[src/rtl/int_request_ctrl_if.sv]
// Request/response bundle between the interrupt request controller and the core.
// The slave modport is the controller side; the master modport is the core/stimulus side.
interface int_request_ctrl_if #(
  parameter int PEND_W = 2
);
  logic              irq_in;
  logic              int_en;
  logic              int_ack;
  logic              rti_done;
  logic              clr_ovf;
  logic              interupt;
  logic              in_service;
  logic [PEND_W-1:0] pending_cnt;
  logic              overflow;

  modport master (
    output irq_in, int_en, int_ack, rti_done, clr_ovf,
    input  interupt, in_service, pending_cnt, overflow
  );

  modport slave (
    input  irq_in, int_en, int_ack, rti_done, clr_ovf,
    output interupt, in_service, pending_cnt, overflow
  );
endinterface

[src/rtl/int_request_ctrl.sv]
// Interrupt request controller: edge capture, saturating pending count, held request to the core.
// Define INT_REQ_SYNC_EN to put a 2-flop synchronizer in front of the irq_in edge detect.
module int_request_ctrl #(
  parameter int PEND_W = 2
) (
  input  logic              clk,
  input  logic              reset,
  int_request_ctrl_if.slave bus
);
  localparam logic [PEND_W-1:0] CNT_MAX = '1;

  typedef enum logic [1:0] {IDLE, PEND, SERVICE} state_t;

  state_t            state, state_nx;
  logic              irq_s, irq_prev, rise, accept, ovf_set;
  logic              interupt_q, in_service_q, overflow_q;
  logic [PEND_W-1:0] cnt_q;

`ifdef INT_REQ_SYNC_EN
  logic [1:0] irq_sync;
  always_ff @(posedge clk) begin
    if (reset) irq_sync <= '0;
    else       irq_sync <= {irq_sync[0], bus.irq_in};
  end
  assign irq_s = irq_sync[1];
`else
  assign irq_s = bus.irq_in;
`endif

  assign rise    = irq_s & ~irq_prev;
  assign accept  = (state == PEND) & bus.int_ack;
  // A rise paired with an accept nets to zero, so it can never overflow.
  assign ovf_set = rise & ~accept & (cnt_q == CNT_MAX);

  always_ff @(posedge clk) begin
    if (reset) state <= IDLE;
    else       state <= state_nx;
  end

  always_comb begin
    state_nx = state;
    case (state)
      IDLE:    if ((cnt_q != '0) && bus.int_en) state_nx = PEND;
      PEND:    if (bus.int_ack)                 state_nx = SERVICE;
      SERVICE: if (bus.rti_done)                state_nx = IDLE;
      default:                                  state_nx = IDLE;
    endcase
  end

  // Outputs are registered off the next state so the core sees clean levels.
  always_ff @(posedge clk) begin
    if (reset) begin
      irq_prev     <= 1'b0;
      cnt_q        <= '0;
      overflow_q   <= 1'b0;
      interupt_q   <= 1'b0;
      in_service_q <= 1'b0;
    end else begin
      irq_prev     <= irq_s;
      interupt_q   <= (state_nx == PEND);
      in_service_q <= (state_nx == SERVICE);
      overflow_q   <= ovf_set | (overflow_q & ~bus.clr_ovf);
      if (rise && !accept && (cnt_q != CNT_MAX)) cnt_q <= cnt_q + 1'b1;
      else if (accept && !rise)                  cnt_q <= cnt_q - 1'b1;
    end
  end

  assign bus.interupt    = interupt_q;
  assign bus.in_service  = in_service_q;
  assign bus.pending_cnt = cnt_q;
  assign bus.overflow    = overflow_q;
endmodule

[src/flat_wrapper.sv]
// flat-port wrapper written by rule: the top's interface ports become plain ports
module int_request_ctrl_flat 
#(
  parameter int PEND_W = 2
)
  (clk, reset, bus_irq_in, bus_int_en, bus_int_ack, bus_rti_done, bus_clr_ovf, bus_interupt, bus_in_service, bus_pending_cnt, bus_overflow);
  int_request_ctrl_if #(.PEND_W(PEND_W)) bus_i ();
  input  logic clk;
  input  logic reset;
  input wire logic [$bits(bus_i.irq_in)-1:0] bus_irq_in;
  input wire logic [$bits(bus_i.int_en)-1:0] bus_int_en;
  input wire logic [$bits(bus_i.int_ack)-1:0] bus_int_ack;
  input wire logic [$bits(bus_i.rti_done)-1:0] bus_rti_done;
  input wire logic [$bits(bus_i.clr_ovf)-1:0] bus_clr_ovf;
  output wire logic [$bits(bus_i.interupt)-1:0] bus_interupt;
  output wire logic [$bits(bus_i.in_service)-1:0] bus_in_service;
  output wire logic [$bits(bus_i.pending_cnt)-1:0] bus_pending_cnt;
  output wire logic [$bits(bus_i.overflow)-1:0] bus_overflow;
  assign bus_i.irq_in = bus_irq_in;
  assign bus_i.int_en = bus_int_en;
  assign bus_i.int_ack = bus_int_ack;
  assign bus_i.rti_done = bus_rti_done;
  assign bus_i.clr_ovf = bus_clr_ovf;
  assign bus_interupt = bus_i.interupt;
  assign bus_in_service = bus_i.in_service;
  assign bus_pending_cnt = bus_i.pending_cnt;
  assign bus_overflow = bus_i.overflow;
  int_request_ctrl #(.PEND_W(PEND_W)) u_core (.clk(clk), .reset(reset), .bus(bus_i));
endmodule
[config.mk]
export PLATFORM = asap7
export DESIGN_NAME = int_request_ctrl_flat
export DESIGN_NICKNAME = d
export VERILOG_FILES = /design/src/rtl/int_request_ctrl_if.sv /design/src/rtl/int_request_ctrl.sv /design/src/flat_wrapper.sv
export SDC_FILE = /design/constraint.sdc
export NUM_CORES = 1
export LEC_CHECK = 0
export ABC_AREA = 1
export BUFFER_PORTS_ARGS = -buffer_cell BUFx4_ASAP7_75t_R
export CORE_AREA = 0.5 0.5 4.6 4.8
export CORNER = TC
export CTS_CLUSTER_DIAMETER = 20
export DETAILED_ROUTE_END_ITERATION = 7
export DIE_AREA = 0 0 5.1 5.3
export HOLD_SLACK_MARGIN = 5.0
export SLEW_MARGIN = 20
export SYNTH_ARGS = -nofsm -noshare
export SYNTH_HDL_FRONTEND = slang
export SYNTH_SLANG_ARGS = --single-unit
[constraint.sdc]
# times in ps, capacitances in fF
create_clock -name clk -period 215 [get_ports clk]
set_input_delay 21.5 -clock clk [delete_from_list [all_inputs] [get_ports clk]]
set_output_delay 21.5 -clock clk [all_outputs]
set_load 0.5 [all_outputs]
; Word level (Yosys, flattened, before mapping)
; Index checks and enable logic that the tools add are counted.
[totals]
input_bits = 7
word_cells = 38
ff_bits = 8
output_inout_bits = 5
[classes]
n_mux = 6
bitwise_logic = 9
n_addsub = 2
eq_ne = 6
reduce_logical = 9
[op_table]
columns = operator, n
row1 = 2-bit two-way mux, 5
row2 = 2-bit equality test (second input constant), 3
row3 = 2-bit case mux with 3 select lines, 1
row4 = 1-bit bitwise AND, 5
row5 = 2-bit by 1-bit equality test with 1-bit output (second input constant), 2
row6 = 1-bit logical AND, 4
row7 = 2-bit nonzero test, 2
row8 = 1-bit inverter, 3
row9 = 2-bit by 1-bit adder with 2-bit output (second input constant), 1
row10 = 1-bit zero test, 2
row11 = 2-bit zero test, 1
row12 = 2-bit inequality test (second input constant), 1
row13 = 2-bit by 1-bit subtractor with 2-bit output (second input constant), 1
row14 = 1-bit OR, 1

; Logic depth before layout (Yosys ltp)
; Gate-level depths: netlist (run 1).
[depth]
depth_word = 6
mapped_depth = 6
ltp_nobuf = 6

; Worst setup path before layout (run 1)
; OpenSTA, ideal clock, no wires.
[synth_path]
path_kind = register to register
startpoint = reg u_core.state[0]
endpoint = reg u_core.cnt_q[0] (netlist: u_core.bus.pending_cnt[0])
path_stages_with_launch = 6
required_time_ps = 194.6
slack_ps = 36.9
period_less_slack_ps = 178.1
arrival_time_ps = 157.7
path_cell_list = DFFHQNx1 NOR2x2 NAND3x1 OAI21x1 AND2x4 NOR2x2
[synth_between]
elab_chain_cells = 6
elab_cells_between_ends = 8
cone_classes = eq/ne: 1 / mux: 1 / bitwise: 1 / reduce/logical: 5
[synth_rtl]
columns = item, line
row1 = start: declaration, int_request_ctrl.sv:14  ; state_t state, state_nx;
row2 = start signal: assignment, int_request_ctrl.sv:37  ; else state <= state_nx;
row3 = 2-bit by 1-bit equality test with 1-bit output *, int_request_ctrl.sv:31  ; assign accept = (state == PEND) & bus.int_ack;
row4 = 1-bit bitwise AND *, int_request_ctrl.sv:31
row5 = 1-bit zero test, int_request_ctrl.sv:63  ; if (rise && !accept && (cnt_q != CNT_MAX)) cnt_q <= cnt_q + 1'b1;
row6 = 1-bit logical AND (2 in series), int_request_ctrl.sv:63
row7 = 2-bit two-way mux or 2-bit nonzero test (tied branches), -
row8 = end signal: assignment, int_request_ctrl.sv:63
row9 = end signal: assignment, int_request_ctrl.sv:64  ; else if (accept && !rise) cnt_q <= cnt_q - 1'b1;
row10 = end: declaration, int_request_ctrl.sv:17  ; logic [PEND_W-1:0] cnt_q;
; Mark *: on every way between the ends. The rest lies on a longest branch, timed or not.
; A chain may end at the register's enable or synchronous reset.

; Worst setup path after layout (run 1)
[layout_path]
startpoint = reg u_core.cnt_q[0] (netlist: u_core.bus.pending_cnt[0])
endpoint = out bus_pending_cnt[0]
[layout_lines]
columns = item, line
row1 = end: declaration, flat_wrapper.sv:17  ; output wire logic [$bits(bus_i.pending_cnt)-1:0] bus_pending_cnt;
; No word-level cell between the ends.

==> results of run 1 <==
==> power breakdown <==
group / switching [uW] / internal, uW / total [uW]
Combinational: 9.65 / 12.5 / 22.2
Clock: 11.6 / 14.1 / 25.7
Sequential: 3.77 / 36.8 / 40.5
Total: 25.0 / 63.4 / 88.4
==> flip-flops by register name (all words and copies together), names as in the netlist <==
| register | cells |
|---|---|
| u_core.state | 2 |
| u_core.irq_prev | 1 |
| u_core.bus.overflow | 1 |
| u_core.bus.pending_cnt | 2 |
==> area by class of cell <==
cell class / instances / area, um2
Timing Repair Buffer: 12 / 1.20
Tap cell: 30 / 0.875
Multi-Input combinational cell: 26 / 2.84
Inverter: 8 / 0.423
Clock buffer: 3 / 0.219
Fill cell: 106 / 9.10
Sequential cell: 6 / 1.75
==> metal layers <==
layer  vias to the layer above  GRT usage [%]  routed length (um)
M4                           9           2.83                  10
M2                         165           8.47                  26
M3                          19           6.49                  28
M5                           0           4.16                   4
M7                           -              0                   0
M1                         155              -                   -
M6                           0              0                   0
==> how the worst min path moves through the flow <==
stage | from | slack, ps | depth (start not counted) | end
after floorplan | reset | 16 | 1 | u_core.state[1]
final | bus_irq_in | 15 | 2 | u_core.irq_prev
after detailed placement | reset | 40 | 2 | u_core.state[1]
after global routing | bus_irq_in | 13 | 2 | u_core.irq_prev
after CTS | bus_irq_in | 15 | 2 | u_core.irq_prev
after global placement | reset | 40 | 2 | u_core.state[1]
==> placed cells by master (no fill, tap or decap), types with 2 or more instances in the layout <==
master and n:
INVx1 5, NOR2x1 2, AND2x4 2, NOR2x2 2
INVx2 2, BUFx2 4, NAND2x1 4, OR2x2 2
AOI21x1 2, OAI21x1 4, DFFHQNx1 6, BUFx4 11
==> per-stage QoR <==
| step | worst slack (ps) | power, uW | std cells | area, um2 | utilization (%) |
|---|---|---|---|---|---|
| 2_1_floorplan | 36.9 | 55.5 | 40 | 5.02 | - |
| 3_3_place_gp | 33.6 | 63.5 | 81 | 7.01 | 42.8 |
| 3_5_place_dp | 32.7 | 63.5 | 81 | 7.01 | 42.8 |
| 4_1_cts | 26.9 | 89.5 | 85 | 7.30 | 44.5 |
| 5_1_grt | 20.6 | 92.6 | 85 | 7.30 | 44.5 |
| 6_report | 29.3 | 88.4 | 85 | 7.30 | 44.5 |
==> logic make-up after synthesis <==
logic type | share of synthesized area, %
AOI/OAI and AO/OA | 17.7
DFF | 34.9
buffers and inverters | 8.43
and+or+nand+nor | 39.0
==> impl_metrics.env, run 1 <==
export IMPL_status="completed"
export IMPL_synth_seq_cells=6
export IMPL_track_usage_pct=4.32
export IMPL_holdWs_ps=15.3
export IMPL_cts_buffers=3
export IMPL_max_vdd_ir_drop_v=0.00156
export IMPL_yosys_warnings=1
export IMPL_num_nets_final=64
export IMPL_skew_ps=1.41
export IMPL_drc=0
export IMPL_powerDensity_nw_per_um2=12100
export IMPL_cts_tree="done"
export IMPL_grt_pass1_wl_um=125
export IMPL_cp_depth=2
export IMPL_hold_buffers=1
export IMPL_arrival_ps=164
export IMPL_clock_tree_root_cell="BUFx2"
export IMPL_leakage_uw=0.00653
export IMPL_die_width_um=5.10
export IMPL_num_antenna_cells=0
export IMPL_place_congestion=0.480
export IMPL_dieArea_um2=27.0
export IMPL_tightest_slew_ps=63.1
export IMPL_postSynth_asyncResetShare_pct=0
export IMPL_synth_most_common_cell="DFFHQNx1"
export IMPL_avgViaCountPerCell=4.09
export IMPL_ys_types=19
export IMPL_fp_row_count=15
export IMPL_synth_fp_nets=47
export IMPL_cts_resized=0
export IMPL_final_period_utilization_pct=86.4
export IMPL_grt_overflow=0
export IMPL_cts_setup_buffers=0
export IMPL_setup_tns_ps=0
export IMPL_cp_endpoint="bus_pending_cnt[0]"
export IMPL_r2r_slack_ps=38
export IMPL_slowest_delay_ps=68
export IMPL_rr_endpoint="u_core.bus.pending_cnt[1]"
export IMPL_ctsLongestPathBuffers=2
export IMPL_vias=348
export IMPL_synth_top_cells_by_count="DFFHQNx1, INVx1, NAND2x1, OAI21x1"
export IMPL_end_kind="output pin"
export IMPL_dp_hpwl_um=60.6
export IMPL_htree_levels=1
export IMPL_ant_nets=0
export IMPL_design_core_area_um2=16.4
export IMPL_synth_top_area_cell="DFFHQNx1"
export IMPL_clk_pin_slew_ps=12
export IMPL_avgSynthCellArea_um2=0.125
export IMPL_path_buf_inv=2
export IMPL_worst_path_max_delay_cell="DFFHQNx1"
export IMPL_grt_pass1_vias=346
export IMPL_wl_per_cell_um=0.824
export IMPL_synth_top_cell_area_share_pct=34.9
export IMPL_cp_required_ps=194
export IMPL_path_class="flop to output pin"
export IMPL_synthFlopType="DFFHQNx1"
export IMPL_r2r_cells=5
export IMPL_timing_slew_headroom_pct=80.3
export IMPL_drtPass1Iterations=2
export IMPL_drive_gt1_share_pct=49.1
export IMPL_grt_max_degree=6
export IMPL_initial_utilization_pct=30.6
export IMPL_hold_violations=0
export IMPL_dieHeight_um=5.30
export IMPL_critPathMaxFanout=5
export IMPL_critPathTopFamily="flip-flops"
export IMPL_cts_sinks=6
export IMPL_crit_chain="INVx1, BUFx4"
export IMPL_synth_area_leaders="DFFHQNx1, OAI21x1, NAND2x1"
export IMPL_critPathLaunchType="flop"
export IMPL_setup_viol=0
export IMPL_clkLatencyLatePin_ps=36
export IMPL_syn_inst=40
export IMPL_ys_seq_area_share_pct=34.9
export IMPL_r2r_start="u_core.state[0]"
export IMPL_rsz0062_at_grt="no"
export IMPL_netlist_area_um2=5.02
export IMPL_syn2layout_area_growth_pct=45.6
export IMPL_initialDrtViolationCount=2
export IMPL_drv_slew=0
export IMPL_cp_startpoint="u_core.bus.pending_cnt[0]"
export IMPL_max_cap_viol_count=0
export IMPL_min_period_ps=186
export IMPL_min_path_type="input pin to flop"
export IMPL_portBuffers=11
export IMPL_routed_wl_um=70
export IMPL_ios=12
export IMPL_fmax_mhz=5390
Note: power is estimated with default switching activity, not from simulation.
==> run 2, diff against run 1 <==
--- a/config.mk
+++ b/config.mk
@@ -5,10 +5,11 @@
 export SDC_FILE = /design/constraint.sdc
 export NUM_CORES = 1
 export LEC_CHECK = 0
-export ABC_AREA = 1
+export ABC_AREA = 0
 export BUFFER_PORTS_ARGS = -buffer_cell BUFx4_ASAP7_75t_R
 export CORE_AREA = 0.5 0.5 4.6 4.8
 export CORNER = TC
+export CTS_BUF_LIST = BUFx2_ASAP7_75t_R BUFx4_ASAP7_75t_R BUFx8_ASAP7_75t_R
 export CTS_CLUSTER_DIAMETER = 20
 export DETAILED_ROUTE_END_ITERATION = 7
 export DIE_AREA = 0 0 5.1 5.3
==> run 2 against run 1 <==
  * Utilization decreased by 4.2 points
  * Combinational power shrank 10%
  * Global-route usage decreased by 0.59 points
  * Clock power about the same
  * Worst setup slack better by 1.8 ps
  * Critical path type is now flop to flop
==> impl_metrics.env, run 2 <==
export IMPL_status="completed"
export IMPL_num_nets_final=59
export IMPL_postSynth_asyncResetShare_pct=0
export IMPL_initialDrtViolationCount=2
export IMPL_synth_fp_nets=42
export IMPL_ant_nets=0
export IMPL_grt_max_degree=6
export IMPL_holdWs_ps=15.9
export IMPL_critPathMaxFanout=4
export IMPL_ctsLongestPathBuffers=2
export IMPL_fmax_mhz=5440
export IMPL_tightest_slew_ps=55.0
export IMPL_cts_setup_buffers=0
export IMPL_wl_per_cell_um=0.850
export IMPL_avgViaCountPerCell=4.13
export IMPL_end_kind="flop"
export IMPL_track_usage_pct=3.73
export IMPL_slowest_delay_ps=63
export IMPL_setup_tns_ps=0
export IMPL_synth_top_area_cell="DFFHQNx1"
export IMPL_drc=0
export IMPL_leakage_uw=0.00578
export IMPL_cts_tree="done"
export IMPL_worst_path_max_delay_cell="DFFHQNx1"
export IMPL_routed_wl_um=68
export IMPL_fp_row_count=15
export IMPL_cts_buffers=3
export IMPL_critPathTopFamily="flip-flops"
export IMPL_fin_cells=80
export IMPL_netlist_area_um2=4.33
export IMPL_min_path_type="input pin to flop"
export IMPL_rsz0062_at_grt="no"
export IMPL_portBuffers=11
export IMPL_grt_pass1_vias=329
export IMPL_synth_area_leaders="DFFHQNx1, AOI21x1, OA21x2"
export IMPL_clkLatencyLatePin_ps=36
export IMPL_clock_tree_root_cell="BUFx2"
export IMPL_critPathLaunchType="flop"
export IMPL_timing_slew_headroom_pct=82.8
export IMPL_syn_inst=35
export IMPL_dp_hpwl_um=57.2
export IMPL_num_antenna_cells=0
export IMPL_initial_utilization_pct=26.4
export IMPL_clk_pin_slew_ps=13
export IMPL_ys_seq_area_share_pct=40.4
export IMPL_design_core_area_um2=16.4
export IMPL_max_cap_viol_count=0
export IMPL_die_width_um=5.10
export IMPL_yosys_warnings=1
export IMPL_hold_buffers=1
export IMPL_place_congestion=0.473
export IMPL_vias=330
export IMPL_grt_overflow=0
export IMPL_ios=12
export IMPL_cp_required_ps=247
export IMPL_synth_seq_cells=6
export IMPL_dieHeight_um=5.30
export IMPL_avgSynthCellArea_um2=0.124
export IMPL_synth_most_common_cell="DFFHQNx1"
export IMPL_hold_violations=0
export IMPL_grt_pass1_wl_um=114
export IMPL_dieArea_um2=27.0
export IMPL_final_cell_mix="BUFx4, DFFHQNx1, INVx1, BUFx2"
export IMPL_setup_viol=0
export IMPL_htree_levels=1
export IMPL_syn2layout_area_growth_pct=52.9
export IMPL_arrival_ps=216
export IMPL_drive_gt1_share_pct=48.0
export IMPL_final_common_cell="BUFx4"
export IMPL_synthFlopType="DFFHQNx1"
export IMPL_drtPass1Iterations=2
export IMPL_path_buf_inv=0
export IMPL_dp_cells=76
export IMPL_skew_ps=1.84
export IMPL_synth_top_cells_by_count="DFFHQNx1, INVx1, AOI21x1, NAND2x1, OA21x2"
export IMPL_drv_slew=0
export IMPL_synth_top_cell_area_share_pct=40.4
export IMPL_final_period_utilization_pct=85.5
export IMPL_max_vdd_ir_drop_v=0.00287
export IMPL_crit_chain="NAND2x1, OR3x1, OA211x2, OA21x2"
export IMPL_cts_sinks=6
export IMPL_cts_resized=0
export IMPL_min_period_ps=184
export IMPL_powerDensity_nw_per_um2=12900
export IMPL_path_class="flop to flop"
export IMPL_fillers=92
export IMPL_ys_types=18
==> run 2: cells by family (layout without fill, tap and decap cells) <==
| logic type | after synthesis | in the layout | synth area share (%) |
|---|---|---|---|
| AOI/OAI and AO/OA | 10 | 10 | 25.6 |
| buffers and inverters | 7 | 22 | 8.08 |
| DFF | 6 | 6 | 40.4 |
| and+or+nand+nor | 12 | 12 | 25.9 |
==> run 2: metal layers <==
layer  wire length, um  global-route usage [%]
M4                   6                    2.83
M3                  30                    6.49
M7                   0                       0
M2                  29                    7.48
M5                   2                    1.83
M6                   0                       0
==> run 2: where the power goes <==
part	leakage (uW)	switching [uW]	internal [uW]
Combinational	0.00423	7.85	12.0
Sequential	0.00134	3.23	36.8
Clock	0.000205	11.6	14.1
Total	0.00578	22.7	63.0
==> run 2: cell type report <==
type,instances,area (um2),share of cell area (%)
clock buffers,3,0.219,3.30
well taps,30,0.875,13.2
inverters,7,0.350,5.29
flip-flops and latches,6,1.75,26.4
repair buffers,12,1.20,18.1
multi-input cells,22,2.23,33.7
==> run 2: worst register-to-register path, delay by kind of cell, from the launching register on <==
| family | cells | stage delay, ps |
|---|---|---|
| flip-flops | 1 | 63 |
| AO/OA/AOI/OAI | 2 | 63 |
| AND/OR/NAND/NOR | 2 | 54 |
==> run 2: path summary, 6_finish.rpt <==
| path | startpoint | to | slack [ps] | cells after the start |
|---|---|---|---|---|
| max | u_core.state[1] | u_core.bus.pending_cnt[0] | 31 | 4 |
| min | reset | u_core.bus.overflow | 16 | 3 |
| max reg2reg | u_core.state[1] | u_core.bus.pending_cnt[0] | 31 | 4 |
| min reg2reg | u_core.state[1] | u_core.state[0] | 67 | 1 |
==> run 2: metrics by stage <==
| stage | area, um2 | util, % | power (uW) | worst slack (ps) |
|---|---|---|---|---|
| 2_1_floorplan | 4.33 | - | 52.6 | 38.8 |
| 3_3_place_gp | 6.33 | 38.6 | 60.8 | 35.4 |
| 3_5_place_dp | 6.33 | 38.6 | 60.6 | 34.0 |
| 4_1_cts | 6.62 | 40.4 | 86.2 | 31.3 |
| 5_1_grt | 6.62 | 40.4 | 89.5 | 28.1 |
| 6_report | 6.62 | 40.4 | 85.7 | 31.1 |
==> run 3, diff against run 2 <==
--- a/config.mk
+++ b/config.mk
@@ -7,12 +7,12 @@
 export LEC_CHECK = 0
 export ABC_AREA = 0
 export BUFFER_PORTS_ARGS = -buffer_cell BUFx4_ASAP7_75t_R
-export CORE_AREA = 0.5 0.5 4.6 4.8
+export CORE_AREA = 2.5 2.5 6.6 6.8
 export CORNER = TC
 export CTS_BUF_LIST = BUFx2_ASAP7_75t_R BUFx4_ASAP7_75t_R BUFx8_ASAP7_75t_R
 export CTS_CLUSTER_DIAMETER = 20
 export DETAILED_ROUTE_END_ITERATION = 7
-export DIE_AREA = 0 0 5.1 5.3
+export DIE_AREA = 0 0 9.1 9.3
 export HOLD_SLACK_MARGIN = 5.0
 export SLEW_MARGIN = 20
 export SYNTH_ARGS = -nofsm -noshare
==> run 3 against run 2 <==
  * Sequential power barely moved
  * First-iteration DRC count increased to 4.5 times the previous value
  * Largest power group unchanged
  * Largest cell class unchanged
  * Wire length is 38% higher
  * Critical endpoint unchanged
  * Non-clock buffer count stayed put
  * Global-route usage down 2.2 points
  * Critical path depth did not move
  * Clock power is essentially flat
==> impl_metrics.env, run 3 (same netlist as run 2, synthesis figures left out) <==
export IMPL_cts_resized=0
export IMPL_powerDensity_nw_per_um2=12900
export IMPL_path_buf_inv=0
export IMPL_clock_tree_root_cell="BUFx2"
export IMPL_final_period_utilization_pct=85.8
export IMPL_grt_max_degree=6
export IMPL_routed_wl_um=94
export IMPL_clkLatencyLatePin_ps=35
export IMPL_initial_utilization_pct=26.4
export IMPL_htree_levels=1
export IMPL_final_cell_mix="BUFx4, DFFHQNx1, INVx1, BUFx2"
export IMPL_ios=12
export IMPL_place_congestion=0.448
export IMPL_track_usage_pct=1.50
export IMPL_fin_util_pct=40.4
export IMPL_setup_viol=0
export IMPL_tightest_slew_ps=54.9
export IMPL_hold_violations=0
export IMPL_die_width_um=9.10
export IMPL_syn2layout_area_growth_pct=52.9
export IMPL_drc=0
export IMPL_fmax_mhz=5420
export IMPL_final_common_cell="BUFx4"
export IMPL_critPathLaunchType="flop"
export IMPL_rsz0062_at_grt="no"
export IMPL_arrival_ps=216
export IMPL_slowest_delay_ps=64
export IMPL_min_path_type="input pin to flop"
export IMPL_grt_overflow=0
export IMPL_critPathMaxFanout=4
export IMPL_r2r_start="u_core.state[1]"
export IMPL_grt_pass1_wl_um=146
export IMPL_ctsLongestPathBuffers=2
export IMPL_grt_pass1_vias=308
export IMPL_initialDrtViolationCount=9
export IMPL_dieArea_um2=84.6
export IMPL_max_cap_viol_count=0
export IMPL_ant_nets=0
export IMPL_wl_m4_um=20
export IMPL_cts_buffers=3
export IMPL_vias=333
export IMPL_cts_setup_buffers=0
export IMPL_cts_tree="done"
export IMPL_hp_start="bus_irq_in"
export IMPL_wl_m2_um=34
export IMPL_num_nets_final=59
export IMPL_skew_ps=1.37
export IMPL_setup_tns_ps=0
export IMPL_design_core_area_um2=16.4
export IMPL_drv_slew=0
export IMPL_status="completed"
export IMPL_end_kind="flop"
export IMPL_drive_gt1_share_pct=48.0
export IMPL_num_antenna_cells=0
export IMPL_fp_row_count=15
export IMPL_wl_per_cell_um=1.18
export IMPL_max_vdd_ir_drop_v=0.00279
export IMPL_avgViaCountPerCell=4.16
export IMPL_cp_required_ps=247
export IMPL_min_period_ps=184
export IMPL_crit_chain="NAND2x1, OR3x1, OA211x2, OA21x2"
export IMPL_dieHeight_um=9.30
export IMPL_cts_sinks=6
export IMPL_cp_startpoint="u_core.state[1]"
export IMPL_timing_slew_headroom_pct=82.9
export IMPL_leakage_uw=0.00578
export IMPL_critPathTopFamily="flip-flops"
export IMPL_hold_buffers=1
export IMPL_dp_hpwl_um=83
export IMPL_portBuffers=11
export IMPL_wl_m3_um=32
export IMPL_path_class="flop to flop"
export IMPL_clk_pin_slew_ps=12
export IMPL_drtPass1Iterations=2
export IMPL_worst_path_max_delay_cell="DFFHQNx1"
run 3: cell counts in the layout (fill, tap and decap cells not counted):
Identical to the previous run, type by type.
run 3: stage by stage:
step / hold WS (ps) / instance area, um2 / total power (uW) / instances / worst slack, ps
floorplan: 16.2 / 4.33 / 52.6 / 35 / 38.8
global placement: 40.7 / 6.33 / 61.1 / 76 / 35.9
detailed placement: 40.6 / 6.33 / 61.0 / 76 / 34.0
CTS: 15.7 / 6.62 / 86.4 / 80 / 31.9
global route: 16.0 / 6.62 / 88.3 / 80 / 29.3
finish: 16.0 / 6.62 / 85.5 / 80 / 30.5
run 3: per-layer routing:
metal	track usage (%)	part of all wire, %
M7	0	0
M6	0	0
M5	0.908	6.4
M4	2.18	21
M3	1.93	34
M2	2.68	36
run 3: where the power goes:
group	internal [uW]	switching (uW)
Combinational	12.0	7.92
Clock	14.1	11.3
Sequential	36.9	3.29
Total	63.0	22.5
run 3: final timing paths:
path,end,slack [ps],cells past startpoint
worst max-delay path,u_core.bus.pending_cnt[0],31,4
worst min-delay path,u_core.irq_prev,16,2
worst max register to register,u_core.bus.pending_cnt[0],31,4
worst min register to register,u_core.state[0],68,1
run 3: area by class of cell:
cell class / count / area (um2)
clock buffer: 3 / 0.219
fill: 102 / 9.78
inverter: 7 / 0.350
multi-input combinational: 22 / 2.23
sequential: 6 / 1.75
tap: 30 / 0.875
timing repair buffer: 12 / 1.20
